`config.mk`:
```
export PLATFORM = ihp-sg13g2
export DESIGN_NAME = lcd_bus_driver
export DESIGN_NICKNAME = d
export VERILOG_FILES = /design/src/rtl/lcd_bus_driver.sv
export SDC_FILE = /design/constraint.sdc
export NUM_CORES = 1
export LEC_CHECK = 0
export BUFFER_PORTS_ARGS = -buffer_cell sg13g2_buf_2
export CAP_MARGIN = 30
export CORE_MARGIN = 20
export CORE_UTILIZATION = 33
export DETAILED_ROUTE_END_ITERATION = 10
export PLACE_DENSITY_LB_ADDON = 0.15
export SYNTH_ARGS = -nofsm -noshare
export SYNTH_HDL_FRONTEND = slang
export SYNTH_SLANG_ARGS = --single-unit
```
`constraint.sdc`:
```
create_clock -name clk -period 1.22 [get_ports clk]
set_input_delay 0.122 -clock clk [delete_from_list [all_inputs] [get_ports clk]]
set_output_delay 0.122 -clock clk [all_outputs]
set_load 0.02 [all_outputs]
```
`src/rtl/lcd_bus_driver.sv`:
```
// lcd_bus_driver
//   Write-only HD44780 bus driver. After reset it waits T_PWRUP cycles and then
//   sends the six-byte init sequence (0x38 x3, 0x0C, 0x01, 0x06). After that it
//   accepts one command/data byte at a time from the controller stage and
//   produces the setup / enable-pulse / hold / execution-wait timing on the pins.
//
// Ports
//   clk        system clock, rising edge
//   rst_n      asynchronous active-low reset
//   req        write request (accepted only when ready=1)
//   rs_in      0 = command, 1 = character data
//   data_in    byte to write
//   ready      driver idle and able to accept a write
//   init_done  power-on init sequence has completed (sticky until reset)
//   lcd_rs, lcd_rw, lcd_en, lcd_data   HD44780 pins (lcd_rw tied low)
module lcd_bus_driver #(
  parameter int unsigned T_PWRUP     = 750000,
  parameter int unsigned T_SETUP     = 2,
  parameter int unsigned T_EN        = 25,
  parameter int unsigned T_HOLD      = 2,
  parameter int unsigned T_EXEC      = 2000,
  parameter int unsigned T_EXEC_LONG = 82000
) (
  input  logic       clk,
  input  logic       rst_n,
  input  logic       req,
  input  logic       rs_in,
  input  logic [7:0] data_in,
  output logic       ready,
  output logic       init_done,
  output logic       lcd_rs,
  output logic       lcd_rw,
  output logic       lcd_en,
  output logic [7:0] lcd_data
);

  function automatic int unsigned max2(input int unsigned a, input int unsigned b);
    return (a > b) ? a : b;
  endfunction

  // One shared down-counter, wide enough for the longest interval.
  localparam int unsigned CNT_MAX = max2(max2(max2(T_PWRUP, T_EXEC_LONG), max2(T_EXEC, T_EN)),
                                         max2(T_SETUP, T_HOLD));
  localparam int CNT_W = $clog2(CNT_MAX + 1);

  typedef logic [CNT_W-1:0] cnt_t;

  localparam cnt_t LD_PWRUP = cnt_t'(T_PWRUP);
  localparam cnt_t LD_SETUP = cnt_t'(T_SETUP - 1);
  localparam cnt_t LD_EN    = cnt_t'(T_EN - 1);
  localparam cnt_t LD_HOLD  = cnt_t'(T_HOLD - 1);
  localparam cnt_t LD_EXEC  = cnt_t'(T_EXEC - 1);
  localparam cnt_t LD_LONG  = cnt_t'(T_EXEC_LONG - 1);

  typedef enum logic [2:0] {
    S_PWRUP, S_LOAD, S_SETUP, S_PULSE, S_HOLD, S_EXEC, S_IDLE
  } state_t;

  function automatic logic [7:0] init_rom(input logic [2:0] idx);
    case (idx)
      3'd0, 3'd1, 3'd2: return 8'h38;  // function set: 8-bit, 2 lines, 5x8
      3'd3:             return 8'h0C;  // display on, cursor off
      3'd4:             return 8'h01;  // clear display
      default:          return 8'h06;  // entry mode: increment, no shift
    endcase
  endfunction

  state_t     state_q;
  cnt_t       cnt_q;
  logic [2:0] idx_q;
  logic       ready_q;
  logic       init_done_q;
  logic       lcd_rs_q;
  logic       lcd_en_q;
  logic [7:0] lcd_data_q;
  logic       long_exec;

  // Clear display / return home need the long execution wait; decided from the
  // byte actually on the bus so init steps and user writes share the rule.
  assign long_exec = !lcd_rs_q && (lcd_data_q inside {8'h01, 8'h02, 8'h03});

  always_ff @(posedge clk or negedge rst_n) begin
    if (!rst_n) begin
      state_q     <= S_PWRUP;
      cnt_q       <= LD_PWRUP;
      idx_q       <= 3'd0;
      ready_q     <= 1'b0;
      init_done_q <= 1'b0;
      lcd_rs_q    <= 1'b0;
      lcd_en_q    <= 1'b0;
      lcd_data_q  <= 8'h00;
    end else begin
      case (state_q)
        S_PWRUP: begin
          if (cnt_q <= cnt_t'(1)) state_q <= S_LOAD;
          else                    cnt_q   <= cnt_q - cnt_t'(1);
        end
        // Init steps enter here; this edge plays the role of the acceptance edge.
        S_LOAD: begin
          lcd_rs_q   <= 1'b0;
          lcd_data_q <= init_rom(idx_q);
          cnt_q      <= LD_SETUP;
          state_q    <= S_SETUP;
        end
        S_SETUP: begin
          if (cnt_q == '0) begin
            lcd_en_q <= 1'b1;
            cnt_q    <= LD_EN;
            state_q  <= S_PULSE;
          end else begin
            cnt_q <= cnt_q - cnt_t'(1);
          end
        end
        S_PULSE: begin
          if (cnt_q == '0) begin
            lcd_en_q <= 1'b0;
            cnt_q    <= LD_HOLD;
            state_q  <= S_HOLD;
          end else begin
            cnt_q <= cnt_q - cnt_t'(1);
          end
        end
        S_HOLD: begin
          if (cnt_q == '0) begin
            cnt_q   <= long_exec ? LD_LONG : LD_EXEC;
            state_q <= S_EXEC;
          end else begin
            cnt_q <= cnt_q - cnt_t'(1);
          end
        end
        S_EXEC: begin
          if (cnt_q == '0) begin
            if (init_done_q || idx_q == 3'd5) begin
              init_done_q <= 1'b1;
              ready_q     <= 1'b1;
              state_q     <= S_IDLE;
            end else begin
              idx_q   <= idx_q + 3'd1;
              state_q <= S_LOAD;
            end
          end else begin
            cnt_q <= cnt_q - cnt_t'(1);
          end
        end
        S_IDLE: begin
          if (req) begin
            lcd_rs_q   <= rs_in;
            lcd_data_q <= data_in;
            ready_q    <= 1'b0;
            cnt_q      <= LD_SETUP;
            state_q    <= S_SETUP;
          end
        end
        default: begin
          ready_q  <= 1'b0;
          lcd_en_q <= 1'b0;
          state_q  <= S_PWRUP;
        end
      endcase
    end
  end

  assign ready     = ready_q;
  assign init_done = init_done_q;
  assign lcd_rs    = lcd_rs_q;
  assign lcd_rw    = 1'b0;
  assign lcd_en    = lcd_en_q;
  assign lcd_data  = lcd_data_q;

endmodule

```
`ihp-sg13g2_excerpts/config.mk`:
```
# Excerpt of ihp-sg13g2/config.mk
# A value set with ?= is a default, which the design's own settings replace.
export DONT_USE_CELLS += \
sg13g2_lgcp_1 \
sg13g2_sighold \
sg13g2_slgcp_1 \
sg13g2_dfrbp_2
export IO_PLACER_V ?= Metal2
export IO_PLACER_H ?= Metal3
export MIN_ROUTING_LAYER    ?= Metal2
export MAX_ROUTING_LAYER    ?= Metal5
```
`ihp-sg13g2_excerpts/tech.lef`:
```
# Excerpt of ihp-sg13g2/lef/sg13g2_tech.lef
LAYER Metal1
  TYPE ROUTING ;
  DIRECTION HORIZONTAL ;
  PITCH 0.42 ;
  WIDTH 0.16 ;
END Metal1
LAYER Metal2
  TYPE ROUTING ;
  DIRECTION VERTICAL ;
  PITCH 0.48 ;
  WIDTH 0.20 ;
END Metal2
LAYER Metal3
  TYPE ROUTING ;
  DIRECTION HORIZONTAL ;
  PITCH 0.42 ;
  WIDTH 0.20 ;
END Metal3
LAYER Metal4
  TYPE ROUTING ;
  DIRECTION VERTICAL ;
  PITCH 0.48 ;
  WIDTH 0.20 ;
END Metal4
LAYER Metal5
  TYPE ROUTING ;
  DIRECTION HORIZONTAL ;
  PITCH 0.42 ;
  WIDTH 0.20 ;
END Metal5
# Excerpt of ihp-sg13g2/lef/sg13g2_stdcell.lef
SITE CoreSite
  CLASS CORE ;
  SIZE 0.48 BY 3.78 ;
END CoreSite
```
`ihp-sg13g2_excerpts/setRC.tcl`:
```
# Excerpt of ihp-sg13g2/setRC.tcl
# kohm/um and pF/um, for estimates until the routed wires are extracted.
set_layer_rc -layer Metal2 -resistance 2.53519E-03 -capacitance 1.69121E-04
set_layer_rc -layer Metal3 -resistance 1.54329E-03 -capacitance 1.82832E-04
set_layer_rc -layer Metal4 -resistance 6.31424E-04 -capacitance 1.66454E-04
set_layer_rc -layer Metal5 -resistance 6.84051E-04 -capacitance 8.57431E-05
set_wire_rc -signal -resistance 2.07259E-03 -capacitance 1.73072E-04
set_wire_rc -clock -resistance 2.48603E-03 -capacitance 1.44812E-04
```
`ihp-sg13g2_excerpts/cells.lib`:
```
/* Parts of the Liberty data used for synthesis and timing (excerpt, values as in the source). It
   holds, for a selection of cell families, the type with the most instances after synthesis of the
   first run. It also covers part of the worst setup path after layout of the first run. Some of
   that path's arcs have their delay table, with only the index points near the path's slews and
   loads. Of an arc's conditions, only those that set its delay on the path are kept. Other cells,
   attributes and tables are omitted. */
/* ihp-sg13g2/lib/sg13g2_stdcell_typ_1p20V_25C.lib */
library (sg13g2_stdcell_typ_1p20V_25C) {
  delay_model : table_lookup;
  capacitive_load_unit (1,pf);
  leakage_power_unit : "1pW";
  time_unit : "1ns";
  voltage_unit : "1V";
  nom_temperature : 25;
  nom_voltage : 1.2;
  operating_conditions (sg13g2_stdcell_typ_1p20V_25C) {
    process : 1;
    temperature : 25;
    voltage : 1.2;
  }
  lu_table_template (TIMING_DELAY_7x7ds1) {
    variable_1 : input_net_transition;
    variable_2 : total_output_net_capacitance;
  }
  cell (sg13g2_a21o_1) {
    area : 12.7008;
    pin (X) {
      direction : "output";
      function : "((A1*A2)+B1)";
      max_capacitance : 0.3;
      timing () {
        related_pin : "A1";
        timing_sense : positive_unate;
        timing_type : combinational;
        when : "!B1";
        cell_rise (TIMING_DELAY_7x7ds1) {
          index_1 ("0.0186, 0.0966");
          index_2 ("0.001, 0.0234");
          values ( \
            "0.0807687, 0.15146", \
            "0.116643, 0.187459" \
          );
        }
      }
    }
    pin (A1) {
      direction : "input";
      capacitance : 0.00271758;
      rise_capacitance : 0.00270998;
      fall_capacitance : 0.00272519;
    }
    pin (A2) {
      direction : "input";
      capacitance : 0.00280734;
      rise_capacitance : 0.00285139;
      fall_capacitance : 0.00276328;
    }
    pin (B1) {
      direction : "input";
      capacitance : 0.00263163;
      rise_capacitance : 0.00269596;
      fall_capacitance : 0.00256731;
    }
  }
  cell (sg13g2_a21oi_1) {
    area : 9.072;
    cell_leakage_power : 114.477;
    pin (Y) {
      direction : "output";
      function : "!((A1*A2)+B1)";
      max_capacitance : 0.3;
    }
    pin (A1) {
      direction : "input";
      capacitance : 0.00301392;
      rise_capacitance : 0.00298592;
      fall_capacitance : 0.00304192;
    }
    pin (A2) {
      direction : "input";
      capacitance : 0.00304949;
      rise_capacitance : 0.00309582;
      fall_capacitance : 0.00300316;
    }
    pin (B1) {
      direction : "input";
      capacitance : 0.00287829;
      rise_capacitance : 0.0029488;
      fall_capacitance : 0.00280779;
    }
  }
  cell (sg13g2_buf_2) {
    area : 9.072;
    pin (X) {
      direction : "output";
      function : "A";
      max_capacitance : 0.6;
      timing () {
        related_pin : "A";
        timing_sense : positive_unate;
        timing_type : combinational;
        cell_fall (TIMING_DELAY_7x7ds1) {
          index_1 ("0.0186, 0.0966");
          index_2 ("0.001, 0.0468, 0.078");
          values ( \
            "0.0610477, 0.122568, 0.157706", \
            "0.0973287, 0.160149, 0.195372" \
          );
        }
      }
    }
    pin (A) {
      direction : "input";
      capacitance : 0.00261926;
      rise_capacitance : 0.002663;
      fall_capacitance : 0.00257552;
    }
  }
  cell (sg13g2_dfrbpq_1) {
    area : 48.9888;
    cell_leakage_power : 510.516;
    pin (Q) {
      direction : "output";
      function : "IQ";
      max_capacitance : 0.3;
    }
    pin (CLK) {
      direction : "input";
      capacitance : 0.00276968;
      rise_capacitance : 0.00296935;
      fall_capacitance : 0.00253673;
    }
    pin (D) {
      direction : "input";
      capacitance : 0.00141962;
      rise_capacitance : 0.00140953;
      fall_capacitance : 0.00142972;
    }
    pin (RESET_B) {
      direction : "input";
      capacitance : 0.00508666;
      rise_capacitance : 0.00509659;
      fall_capacitance : 0.00507838;
    }
    ff (IQ,IQN) {
      clear : "RESET_B'";
      clocked_on : "CLK";
      next_state : "D";
    }
  }
  cell (sg13g2_nand2b_1) {
    area : 9.072;
    pin (Y) {
      direction : "output";
      function : "!(!A_N*B)";
      max_capacitance : 0.3;
      timing () {
        related_pin : "B";
        timing_sense : negative_unate;
        timing_type : combinational;
        cell_fall (TIMING_DELAY_7x7ds1) {
          index_1 ("0.174, 0.3294, 0.6408");
          index_2 ("0.001, 0.0234");
          values ( \
            "0.0754259, 0.198831", \
            "0.0940075, 0.24977", \
            "0.118875, 0.329258" \
          );
        }
      }
    }
    pin (A_N) {
      direction : "input";
      capacitance : 0.00224218;
      rise_capacitance : 0.0022721;
      fall_capacitance : 0.00221226;
    }
    pin (B) {
      direction : "input";
      capacitance : 0.00302537;
      rise_capacitance : 0.00314371;
      fall_capacitance : 0.00290704;
    }
  }
  cell (sg13g2_nor4_2) {
    area : 21.7728;
    pin (Y) {
      direction : "output";
      function : "!(A+B+C+D)";
      max_capacitance : 0.6;
      timing () {
        related_pin : "A";
        timing_sense : negative_unate;
        timing_type : combinational;
        cell_rise (TIMING_DELAY_7x7ds1) {
          index_1 ("0.0186, 0.0966");
          index_2 ("0.001, 0.0468, 0.078");
          values ( \
            "0.111204, 0.386114, 0.570494", \
            "0.13666, 0.41212, 0.597162" \
          );
        }
      }
    }
    pin (A) {
      direction : "input";
      capacitance : 0.00575888;
      rise_capacitance : 0.00569235;
      fall_capacitance : 0.0058254;
    }
    pin (B) {
      direction : "input";
      capacitance : 0.00571716;
      rise_capacitance : 0.00569981;
      fall_capacitance : 0.0057345;
    }
    pin (C) {
      direction : "input";
      capacitance : 0.00567206;
      rise_capacitance : 0.00570015;
      fall_capacitance : 0.00564397;
    }
    pin (D) {
      direction : "input";
      capacitance : 0.00553397;
      rise_capacitance : 0.00571868;
      fall_capacitance : 0.00534926;
    }
  }
  cell (sg13g2_o21ai_1) {
    area : 9.072;
    cell_leakage_power : 126.64;
    pin (Y) {
      direction : "output";
      function : "!((A1+A2)*B1)";
      max_capacitance : 0.3;
      timing () {
        related_pin : "A1";
        timing_sense : negative_unate;
        timing_type : combinational;
        cell_rise (TIMING_DELAY_7x7ds1) {
          index_1 ("0.0186, 0.0966");
          index_2 ("0.001, 0.0234");
          values ( \
            "0.0668415, 0.223627", \
            "0.0953483, 0.256032" \
          );
        }
      }
    }
    pin (A1) {
      direction : "input";
      capacitance : 0.00337155;
      rise_capacitance : 0.00346418;
      fall_capacitance : 0.00327892;
    }
    pin (A2) {
      direction : "input";
      capacitance : 0.0033406;
      rise_capacitance : 0.00352754;
      fall_capacitance : 0.00315366;
    }
    pin (B1) {
      direction : "input";
      capacitance : 0.00320963;
      rise_capacitance : 0.00329962;
      fall_capacitance : 0.00311964;
    }
  }
  cell (sg13g2_or4_1) {
    area : 14.5152;
    pin (X) {
      direction : "output";
      function : "(A+B+C+D)";
      max_capacitance : 0.3;
      timing () {
        related_pin : "C";
        timing_sense : positive_unate;
        timing_type : combinational;
        cell_fall (TIMING_DELAY_7x7ds1) {
          index_1 ("0.0186, 0.0966");
          index_2 ("0.001, 0.0234, 0.039");
          values ( \
            "0.166238, 0.252877, 0.294672", \
            "0.191865, 0.279143, 0.320768" \
          );
        }
      }
    }
    pin (A) {
      direction : "input";
      capacitance : 0.00258785;
      rise_capacitance : 0.00260102;
      fall_capacitance : 0.00257468;
    }
    pin (B) {
      direction : "input";
      capacitance : 0.00249715;
      rise_capacitance : 0.00253225;
      fall_capacitance : 0.00246206;
    }
    pin (C) {
      direction : "input";
      capacitance : 0.00246439;
      rise_capacitance : 0.00251537;
      fall_capacitance : 0.00241342;
    }
    pin (D) {
      direction : "input";
      capacitance : 0.00238229;
      rise_capacitance : 0.00248657;
      fall_capacitance : 0.00227801;
    }
  }
}
```
Word level (Yosys, flattened, before mapping). Index checks and enable logic that the tools add are counted.

Register bits: 38. Bits of input ports: 12. Output and inout port bits: 13. Logic and storage cells: 84.

$add $sub $neg: 2. Magnitude comparators: 1. Equality and inequality tests: 23. Multiplexer cells: 28. Bitwise gates (word level): 3. Reductions and logical operators: 19.

Operators by type and width (count): one-hot mux 20 bit (7 select lines) (1); 2-to-1 mux 20 bit (6); 2-to-1 mux 3 bit (7); one-hot mux 3 bit (7 select lines) (1); less-or-equal comparator 20 x 1 -> 1 bit (second input constant) (1); logical NOT 20 bit (1); subtractor 20 x 1 -> 20 bit (second input constant) (1); != test 2 bit (second input constant) (9); one-hot mux 6 bit (3 select lines) (1); 2-to-1 mux 17 bit (1); == test 8 x 2 -> 1 bit (second input constant) (2); one-hot mux 8 bit (2 select lines) (1); == test 3 bit (second input constant) (5); == test 3 x 2 -> 1 bit (second input constant) (4); OR reduction 5 bit (2); AND reduction 3 bit (3); == test 8 x 1 -> 1 bit (second input constant) (1); 2-to-1 mux 8 bit (1); AND reduction 4 bit (2); nonzero test 7 bit (1); == test 3 x 1 -> 1 bit (second input constant) (2); logical NOT 3 bit (2); 2-to-1 mux 1 bit (6); one-hot mux 1 bit (3 select lines) (2); other kinds (11) (13).

Depth between registers and ports, before layout. Gate-level depths: netlist of the first run.

Word-level depth: 6. Gate-level depth with buffers: 8. Gate-level depth less buffers: 6.

Worst setup path before layout of the first run. No wires, ideal clock.

Path kind: flip-flop to flip-flop. From: reg cnt_q[6]. To: reg idx_q[1]. Setup time: 124 ps. Data arrival time: 1180 ps. Required time: 1096 ps. Path slack: -84 ps. Stages on the path, launching flop included: 8. Path buffers: 1. Clock period less this slack: 1304 ps. Cells stage by stage: dfrbpq_1 -> nand2b_2 -> or4_1 -> buf_4 -> nor3_2 -> and4_1 -> nand2_1 -> xnor2_1.

Longest elaborated chain between the ends: 2.

Ends and longest elaborated chain: start, declared (RTL line 69) `cnt_t cnt_q;`; start signal, assigned (RTL line 96) `else cnt_q <= cnt_q - cnt_t'(1);`; start signal, assigned (RTL line 111) `cnt_q <= cnt_q - cnt_t'(1);`; start signal, assigned (RTL line 120) `cnt_q <= cnt_q - cnt_t'(1);`; logical NOT 20 bit (RTL line 132) `if (cnt_q == '0) begin`; AND reduction 3 bit (no source line); end signal, assigned (RTL line 138) `idx_q <= idx_q + 3'd1;`; end, declared (RTL line 70) `logic [2:0] idx_q;`.

No other way between the ends. A chain may end at the register's enable or synchronous reset.

Final worst setup path of the first run.
From: reg cnt_q[11]. To: reg cnt_q[19].

Longest elaborated chain between the ends: 3. Elaborated cells between the ends (all ways): 12. Classes of those cells: add/sub: 1; order compare: 1; eq/ne: 2; mux: 6; reduce/logical: 2.

Ends and longest elaborated chain (RTL line): subtractor 20 x 1 -> 20 bit, or another cell as far along; 2-to-1 mux 20 bit, or another cell as far along (132); one-hot mux 20 bit (7 select lines) or AND reduction 4 bit (tied branches).

Parallel ways exist; a longest one is shown, timed or not. The select of a mux whose other input is x is not followed.

The excerpt's cells in the synthesized netlist of the first run.
Cells by type: dfrbpq_1 (count 38, area 1861.6 um^2); o21ai_1 (count 38, area 344.7 um^2); a21oi_1 (count 27, area 244.9 um^2); a21o_1 (count 12, area 152.4 um^2); nand2b_1 (count 10, area 90.7 um^2); nor4_2 (count 5, area 108.9 um^2); buf_2 (count 5, area 45.4 um^2); or4_1 (count 4, area 58.1 um^2); types not in the excerpt (25) (count 136, area 1242.7 um^2); all cells (count 275, area 4149.4 um^2).

Slew, load and delay along the final worst setup path of the first run. Loads are pin plus wire capacitance. Wire resistance can move a delay away from a plain table lookup.

Path kind: flip-flop to flip-flop. Clock arrival at the launching flip-flop: 0.2290 ns.

Arc by arc: dfrbpq_1 (timing arc CLK to Q, edges rise to fall, input wire delay 0.0000 ns, slew at the input 0.0404 ns, load 0.0094 pF, cell delay 0.1854 ns, output arrival 0.4144 ns); or2_1 (timing arc A to X, edges fall to fall, input wire delay 0.0001 ns, slew at the input 0.0376 ns, load 0.0138 pF, cell delay 0.1370 ns, output arrival 0.5515 ns); or4_1 (timing arc C to X, edges fall to fall, input wire delay 0.0001 ns, slew at the input 0.0587 ns, load 0.0180 pF, cell delay 0.2452 ns, output arrival 0.7969 ns); buf_2 (timing arc A to X, edges fall to fall, input wire delay 0.0002 ns, slew at the input 0.0923 ns, load 0.0107 pF, cell delay 0.1086 ns, output arrival 0.9057 ns); nor4_2 (timing arc A to Y, edges fall to rise, input wire delay 0.0001 ns, slew at the input 0.0310 ns, load 0.0215 pF, cell delay 0.2379 ns, output arrival 1.1437 ns); nand2b_1 (timing arc B to Y, edges rise to fall, input wire delay 0.0004 ns, slew at the input 0.2312 ns, load 0.0100 pF, cell delay 0.1366 ns, output arrival 1.2807 ns); o21ai_1 (timing arc A1 to Y, edges fall to rise, input wire delay 0.0000 ns, slew at the input 0.0927 ns, load 0.0034 pF, cell delay 0.1110 ns, output arrival 1.3918 ns); a21o_1 (timing arc A1 to X, edges rise to rise, input wire delay 0.0000 ns, slew at the input 0.0743 ns, load 0.0040 pF, cell delay 0.1159 ns, output arrival 1.5077 ns).

Data arrival time: 1.5077 ns. Required time: 1.3425 ns. Path slack: -0.1652 ns.

==> results of run 1 <==
==> layer usage <==
| metal | track usage (%) | vias to the layer above |
|---|---|---|
| Metal5 | 0 | - |
| Metal4 | 0 | 0 |
| Metal3 | 8.45 | 38 |
| Metal2 | 13.4 | 1029 |
| Metal1 | - | 1274 |
==> layout make-up <==
class                   count  area [um2]  area share (%)
clock buffers               9         131            2.42
clock inverters             2        10.9           0.202
inverters                  11        59.9            1.11
multi-input cells         210        2160            40.0
flip-flops and latches     38        1860            34.5
tie cells                   1        7.26           0.134
repair buffers            142        1170            21.6
==> cell families (layout without fill, tap and decap cells) <==
logic type,Yosys count,in the layout
buffers and inverters,26,164
flip-flops,38,38
XOR/XNOR,4,4
multiplexers,2,2
other,1,1
AND/OR/NAND/NOR,121,121
AO/OA/AOI/OAI,83,83
==> synthesized netlist by cell type (2+ instances only) <==
library cell and n:
dfrbpq_1 38, o21ai_1 38, a21oi_1 27, nand2_1 25
nor2_1 22, a21o_1 12, inv_1 11, nor2b_1 11
nand2b_1 10, nand4_1 10, buf_1 7, nor3_1 6
nor4_1 6, and2_1 5, buf_2 5, nor4_2 5
or2_1 5, a22oi_1 4, or4_1 4, buf_4 3
a221oi_1 2, mux2_1 2, nand2_2 2, nand2b_2 2
nand3_1 2, nor3_2 2, xnor2_1 2, xor2_1 2
==> power groups by stage <==
stage,registers [mW],clock network [mW],logic [mW]
4_1_cts,1.63,0.600,0.0363
3_5_place_dp,1.65,0,0.0359
6_report,1.63,0.582,0.0357
2_1_floorplan,1.66,0,0.00185
3_3_place_gp,1.65,0,0.0362
5_1_grt,1.63,0.651,0.0398
==> registers in the layout (all words and copies together) (netlist names) <==
register   flops
cnt_q         20
idx_q          3
init_done      1
lcd_data       8
lcd_en         1
lcd_rs         1
ready          1
state_q        3
==> worst min-delay path, stage by stage <==
cell     delay (ns)
buf_2          0.06
nand2_1        0.03
o21ai_1        0.04
==> path summary, 6_finish.rpt <==
kind | depth (start not counted) | from | endpoint | slack, ns
worst max-delay path | 7 | cnt_q[11] | cnt_q[19] | -0.17
worst min-delay path | 3 | rs_in | lcd_rs | 0.05
worst max register to register | 7 | cnt_q[11] | cnt_q[19] | -0.17
worst min register to register | 2 | lcd_data[4] | lcd_data[4] | 0.30
max in group asynchronous | 2 | rst_n | cnt_q[13] | 0.77
min in group asynchronous | 1 | rst_n | lcd_data[4] | 0.15
==> through the flow <==
step	TNS [ns]	instances	power [mW]	cell area, um2
after floorplan	-0.213	275	1.66	4160
after global placement	-2.18	384	1.69	5030
after detailed placement	-2.72	384	1.69	5030
after CTS	-1.91	403	2.27	5270
after global routing	-5.27	413	2.32	5400
final	-2.52	413	2.25	5400
==> what timing repair did <==
item                       in CTS  in global routing
setup endpoints to repair      29                 34
pin swaps                      18                 15
setup buffers                   8                 10
hold endpoints to repair        0                  0
gates resized for setup        10                 10
==> run metrics, run 1 <==
post-synthesis compound-gate area fraction=between 15 and 20%; CP cell instances=or2_1 -> or4_1 -> buf_2 -> nor4_2 -> nand2b_1 -> o21ai_1 -> a21o_1; Top Layer Used=Metal4; Net Sw Frac=14.7%; Simple-Gate Fraction of Synth Area=between 20 and 30%; Via Count=2341; global placer's final weighted congestion=0.487; post-synth net total=~290; YS warnings=1; relative slew slack=89.5%; Synth area leader=dfrbpq_1; Final Skew=0.00753 ns; number of nets with antenna violations after routing=0; hold buffers post-CTS=0; Max Fclk=722 MHz; mux contribution to synthesized area=0.875%; H-tree levels=3; # setup viols final=29; Metal4 wire length=around 130 um; Yosys reg bits=38; CP Buf/Inv Count=1; Max FO, Critical Path=4; type of the most critical hold path=input pin to register; proportion of layout cells with a drive suffix above 1=19.6%; status=finished with violations; Pre-antenna DRT Iters=4; hpwl dp=slightly below 7 mm; drt total wl=8.82 mm; CTS Buffer Depth=2; failing checks=setup timing; Synth Flop Type=dfrbpq_1; largest family of logic cells by synthesized area=simple AND/OR/NAND/NOR gates; Port-buffer cells=23; largest net degree at the start of global routing=9; die footprint=0.0231 mm2; VDD IR max=approximately 5.1 mV; CTS tree=built; net switching power=330 uW; Leak Pwr=427 nW; final number of hold-violating endpoints=0; P per Cell Area=417 mW/mm2; root buf cell=buf_4; routed wl Metal3=3.91 mm; clock sink count=38; core area=0.0118 mm2; DP Worst Slack=-0.153 ns; total gr overflow=0; top post-synthesis cells by area=dfrbpq_1 (45%), o21ai_1 (8.3%), a21oi_1 (5.9%); share of the synthesized area in the top cell type=approximately 45%; WP data arrival=1.51 ns; Seq/Total Area, Yosys=44.9%; n_diodes=0; Starting Density=between 30% and 40%; Clk pwr share=approximately 26%; Crit. End Element=register; height of the die=roughly 150 um; row cnt=28; Clock transition at path regs=approximately 0.050 ns; crit-path leading delay family=simple AND/OR/NAND/NOR gates; PnR worst setup slack=-0.165 ns; Flop pwr share=72.6%; cts bufs inserted=9; max-fanout violation count=0; area grow syn2layout=30.2%; antenna violations before repair=0; internal power=1.92 mW; n_taps=0; Fillers=735; Setup CP Type=register to register; Final Core Density=a little under half; post-route minimum period=1.39 ns; commonest non-fill, non-tap cells in the layout=buf_1 (97), buf_2 (40), o21ai_1 (38); worst skew pair latency=between 0.2 and 0.25 ns; Die W=152 um; Residual DRC=0; initial DRC count=roughly 140; mapped cell area=about 0.0041 mm2; combinational power share=1.6%; period utilisation layout=114%; CP max stage cell=or4_1; Syn Inst Count=275; WL Metal2=4.78 mm; slowest stage delay, CP=0.25 ns; Slew @ Worst Pin=0.264 ns; I/O pin cnt=25; Avg WL per Cell=21.4 um; Slew Viols, Final=0; Vias/cell=5.67; CP required=1.34 ns; Max Cap Viol=0; vias in the first global route=about 2400; Nets=425; Mapped Avg Cell Area=approximately 15 um2; total track usage=5.31%; commonest non-fill, non-tap cell in the layout=buf_1; RSZ-0062 raised after global routing=true; Startpoint Class=register; first-pass GRT wire length=14.1 mm; xor/xnor share of the synthesized area=1.40%; final worst hold slack=0.0536 ns; Synth cell types=33
Note: power is estimated with default switching activity, not from simulation.
==> run 2, diff against run 1 <==
--- a/config.mk
+++ b/config.mk
@@ -5,11 +5,11 @@
 export SDC_FILE = /design/constraint.sdc
 export NUM_CORES = 1
 export LEC_CHECK = 0
-export BUFFER_PORTS_ARGS = -buffer_cell sg13g2_buf_2
 export CAP_MARGIN = 30
 export CORE_MARGIN = 20
 export CORE_UTILIZATION = 33
 export DETAILED_ROUTE_END_ITERATION = 10
+export DONT_BUFFER_PORTS = 1
 export PLACE_DENSITY_LB_ADDON = 0.15
 export SYNTH_ARGS = -nofsm -noshare
 export SYNTH_HDL_FRONTEND = slang
==> constraint.sdc (replaced) <==
create_clock -name clk -period 1.7 [get_ports clk]
set_input_delay 0.17 -clock clk [delete_from_list [all_inputs] [get_ports clk]]
set_output_delay 0.17 -clock clk [all_outputs]
set_load 0.02 [all_outputs]
==> run metrics, run 2 (synthesis gave the netlist of run 1 again) <==
post-route minimum period=1.54 ns; Slew @ Worst Pin=0.344 ns; CP required=around 1.8 ns; DP Worst Slack=0.170 ns; relative slew slack=between 80 and 90%; H-tree levels=3; CTS tree=built; hpwl dp=5.71 mm; Final Skew=0.00740 ns; first-pass GRT wire length=about 13 mm; total gr overflow=0; Port-buffer cells=0; largest net degree at the start of global routing=39; antenna violations before repair=0; Residual DRC=0; Clk pwr share=25.7%; status=finished clean; Net Sw Frac=13.3%; core area=0.0118 mm2; root buf cell=buf_4; total track usage=4.75%; period utilisation layout=around 91%; PnR worst setup slack=0.158 ns; setup_tns=0 ns; n_diodes=0; n_taps=0; Max Fclk=649 MHz; VDD IR max=4.05 mV; cts bufs inserted=9; drt total wl=7.84 mm; initial DRC count=76; row cnt=28; vias in the first global route=2063; total design power=between 1.5 and 2 mW; Worst R2R Path Depth=8; global placer's final weighted congestion=about 0.54; Starting Density=roughly a third; I/O pin cnt=25; Slew Viols, Final=0; Pre-antenna DRT Iters=4; worst skew pair latency=0.23 ns; Max Cap Viol=0; height of the die=roughly 150 um; max FFs per register=20; Max FO, Critical Path=7; placed inst area=0.00417 mm2; Avg WL per Cell=approximately 26 um; Vias/cell=6.82; WP data arrival=1.64 ns; final number of hold-violating endpoints=0; hold buffers post-CTS=0; Nets=308; # setup viols final=0; Final Cell Area=0.00434 mm2; Biggest register=cnt_q; P per Cell Area=365 mW/mm2; die footprint=0.0231 mm2; number of nets with antenna violations after routing=0; max-fanout violation count=0; Flop pwr share=around three quarters; net switching power=210 uW; cts repair resizes=0; internal power=~1.4 mW; clock sink count=38; proportion of layout cells with a drive suffix above 1=8.45%; Startpoint Class=register; Clock transition at path regs=approximately 0.05 ns; Setup CP Type=register to register; Crit. End Element=register; Leak Pwr=roughly 480 nW; combinational power share=less than 1%; area grow syn2layout=4.59%; RSZ-0062 raised after global routing=false; Die W=152 um; Via Count=2018; commonest non-fill, non-tap cells in the layout=o21ai_1 (38), dfrbpq_1 (38), a21oi_1 (27); type of the most critical hold path=input pin to asynchronous set/reset pin; CTS Buffer Depth=2
-- run 2: changes by cell type in the layout (fill, tap and decap cells not counted), sizes merged --
cell / previous run / this run
buf: 151 / 34
-- run 2: final cells by class --
type | instances | area (um2)
clock inverter | 2 | 10.9
sequential | 38 | 1860
inverter | 11 | 59.9
fill | 776 | 7500
clock buffer | 9 | 131
timing repair buffer | 25 | 189
multi-input combinational | 210 | 2080
tie | 1 | 7.26
-- run 2: final timing paths --
check                            from     endpoint  slack [ns]
min in group clk           data_in[7]  lcd_data[7]        0.05
max in group asynchronous       rst_n  lcd_data[0]        1.63
min                             rst_n     cnt_q[1]        0.04
min reg2reg                 cnt_q[19]    cnt_q[19]        0.29
max                         cnt_q[15]    cnt_q[15]        0.16
max reg2reg                 cnt_q[15]    cnt_q[15]        0.16
-- run 2: repair_timing --
item,4_1_cts,5_1_grt
setup buffers,0,4
hold endpoints to repair,0,0
endpoints found under the setup margin,0,2
-- run 2: power by group through the flow --
stage | sequential (mW) | combinational, mW | clock [mW]
2_1_floorplan | 1.19 | 0.00133 | 0
3_3_place_gp | 1.19 | 0.000876 | 0
3_5_place_dp | 1.19 | 0.000876 | 0
6_report | 1.17 | 0.000961 | 0.407
5_1_grt | 1.17 | 0.00111 | 0.457
4_1_cts | 1.17 | 0.000876 | 0.425
-- run 2: critical path, cell delays in order (launching register included) --
cell	delay [ns]
dfrbpq_1	0.20
nand2b_2	0.15
or4_1	0.30
nor4_2	0.16
a221oi_1	0.20
buf_1	0.12
buf_2	0.12
and2_1	0.09
a22oi_1	0.07
-- run 2: layer usage --
metal   track usage [%]  up-vias  wire, um
Metal5                0        -         0
Metal4                0        0        51
Metal3             8.14       15      3710
Metal2             11.2      961      4080
Metal1                -     1042         -
-- run 2: metrics by stage --
step / hold WS, ns / std cells / utilization [%]
finish: 0.0368 / 296 / 36.7
global route: 0.0235 / 296 / 36.7
CTS: 0.0354 / 292 / 36.4
detailed placement: 0.279 / 281 / 35.2
global placement: 0.273 / 281 / 35.2
floorplan: 0.265 / 275 / -
==> run 3, diff against run 2 <==
--- a/config.mk
+++ b/config.mk
@@ -7,7 +7,7 @@
 export LEC_CHECK = 0
 export CAP_MARGIN = 30
 export CORE_MARGIN = 20
-export CORE_UTILIZATION = 33
+export CORE_UTILIZATION = 67
 export DETAILED_ROUTE_END_ITERATION = 10
 export DONT_BUFFER_PORTS = 1
 export PLACE_DENSITY_LB_ADDON = 0.15
==> run metrics, run 3 (synthesis gave the netlist of run 1 again) <==
status=finished clean; Net Sw Frac=12.2%; commonest non-fill, non-tap cells in the layout=o21ai_1 (38), dfrbpq_1 (38), a21oi_1 (27); setup_tns=0 ns; core area=between 0.005 and 0.006 mm2; combinational power share=0.1%; Max FO, Critical Path=8; WP data arrival=~1.7 ns; area grow syn2layout=3.63%; n_taps=0; height of the die=119 um; relative slew slack=87.2%; Biggest register=cnt_q; routed wl Metal3=3.11 mm; Port-buffer cells=0; Cell Count, Final, Fillers Out=291; Max Fclk=about 650 MHz; Flop pwr share=75.2%; Avg WL per Cell=23.5 um; Placed Instances=278; Starting Density=70.2%; Slew @ Worst Pin=0.322 ns; proportion of layout cells with a drive suffix above 1=7.90%; Pre-antenna DRT Iters=4; I/O pin cnt=25; final number of hold-violating endpoints=0; Crit. End Element=register; internal power=between 1 and 1.5 mW; worst skew pair latency=0.22 ns; WL Metal2=approximately 3.4 mm; cts bufs inserted=9; CTS tree=built; root buf cell=buf_4; H-tree levels=3; Max Cap Viol=0; Leak Pwr=120 nW; # setup viols final=0; type of the most critical hold path=input pin to asynchronous set/reset pin; max-fanout violation count=0; die footprint=0.0141 mm2; Die W=119 um; clock sink count=38; Nets=slightly above 300; first-pass GRT wire length=11.1 mm; Startpoint Class=register; Final Core Density=72.7%; max FFs per register=20; VDD IR max=1.98 mV; CP required=1.80 ns; CTS Buffer Depth=2; Final Skew=0.00505 ns; final worst hold slack=about 0.046 ns; hpwl dp=about 5.2 mm; area occupied by multi-input gates=between 0.002 and 0.0025 mm2; Reg area=0.00186 mm2; total gr overflow=0; drt total wl=6.84 mm; Fillers=293; net switching power=around 190 uW; antenna violations before repair=0; Clock transition at path regs=0.04 ns; n_diodes=0; RSZ-0062 raised after global routing=false; period utilisation layout=91.1%; global placer's final weighted congestion=0.487; post-route minimum period=1.55 ns; Slew Viols, Final=0; row cnt=20; Metal4 wire length=345 um; largest net degree at the start of global routing=39; Vias/cell=6.73; Via Count=1959; total track usage=7.09%; number of nets with antenna violations after routing=0; vias in the first global route=1868; Clk pwr share=between 20 and 25%; flop2flop setup slack=0.15 ns; Setup CP Type=register to register; Residual DRC=0; initial DRC count=approximately 150; P per Cell Area=363 mW/mm2
## run 3: path summary, 6_finish.rpt
check | from | endpoint | depth (start not counted)
max | cnt_q[6] | cnt_q[12] | 8
min | rst_n | state_q[0] | 0
max reg2reg | cnt_q[6] | cnt_q[12] | 8
min reg2reg | cnt_q[19] | cnt_q[19] | 1
max in group asynchronous | rst_n | lcd_data[6] | 0
min in group clk | data_in[7] | lcd_data[7] | 2
## run 3: layer usage
layer | global-route usage, % | up-vias | share of wire, %
Metal3 | 11.1 | 56 | 45
Metal2 | 18.0 | 877 | 50
Metal1 | - | 1026 | -
Metal5 | 0 | - | 0
Metal4 | 0.136 | 0 | 5.0
## run 3: what timing repair did
item                       CTS  global route
setup endpoints to repair    0             1
hold buffers                 0             0
setup buffers                0             2
resized for setup            0             0
hold endpoints to repair     0             0
## run 3: layout make-up
class / count / area share, %
Sequential cell: 38 / 43.3
Timing Repair Buffer: 20 / 3.46
Clock inverter: 2 / 0.253
Clock buffer: 9 / 3.04
Multi-Input combinational cell: 210 / 48.4
Tie cell: 1 / 0.169
Inverter: 11 / 1.39
## run 3: power groups by stage
stage / clock network (mW) / registers (mW) / logic, mW
after global routing: 0.432 / 1.17 / 0.00118
after CTS: 0.403 / 1.17 / 0.000875
final: 0.387 / 1.17 / 0.00105
after global placement: 0 / 1.19 / 0.000875
after detailed placement: 0 / 1.19 / 0.000875
after floorplan: 0 / 1.19 / 0.00133
## run 3: metrics by stage
step | total power [mW] | area [um2] | setup WS (ns)
after floorplan | 1.19 | 4150 | 0.396
after global placement | 1.19 | 4140 | 0.116
after detailed placement | 1.19 | 4140 | 0.127
after CTS | 1.58 | 4290 | 0.107
after global routing | 1.61 | 4300 | 0.0267
final | 1.56 | 4300 | 0.152
## run 3: critical path, cell delays in order (launching register included)
cell      delay, ns
dfrbpq_1       0.19
nand2b_2       0.14
or4_1          0.32
nor4_2         0.18
a221oi_1       0.20
buf_2          0.17
buf_1          0.10
o21ai_1        0.05
o21ai_1        0.08
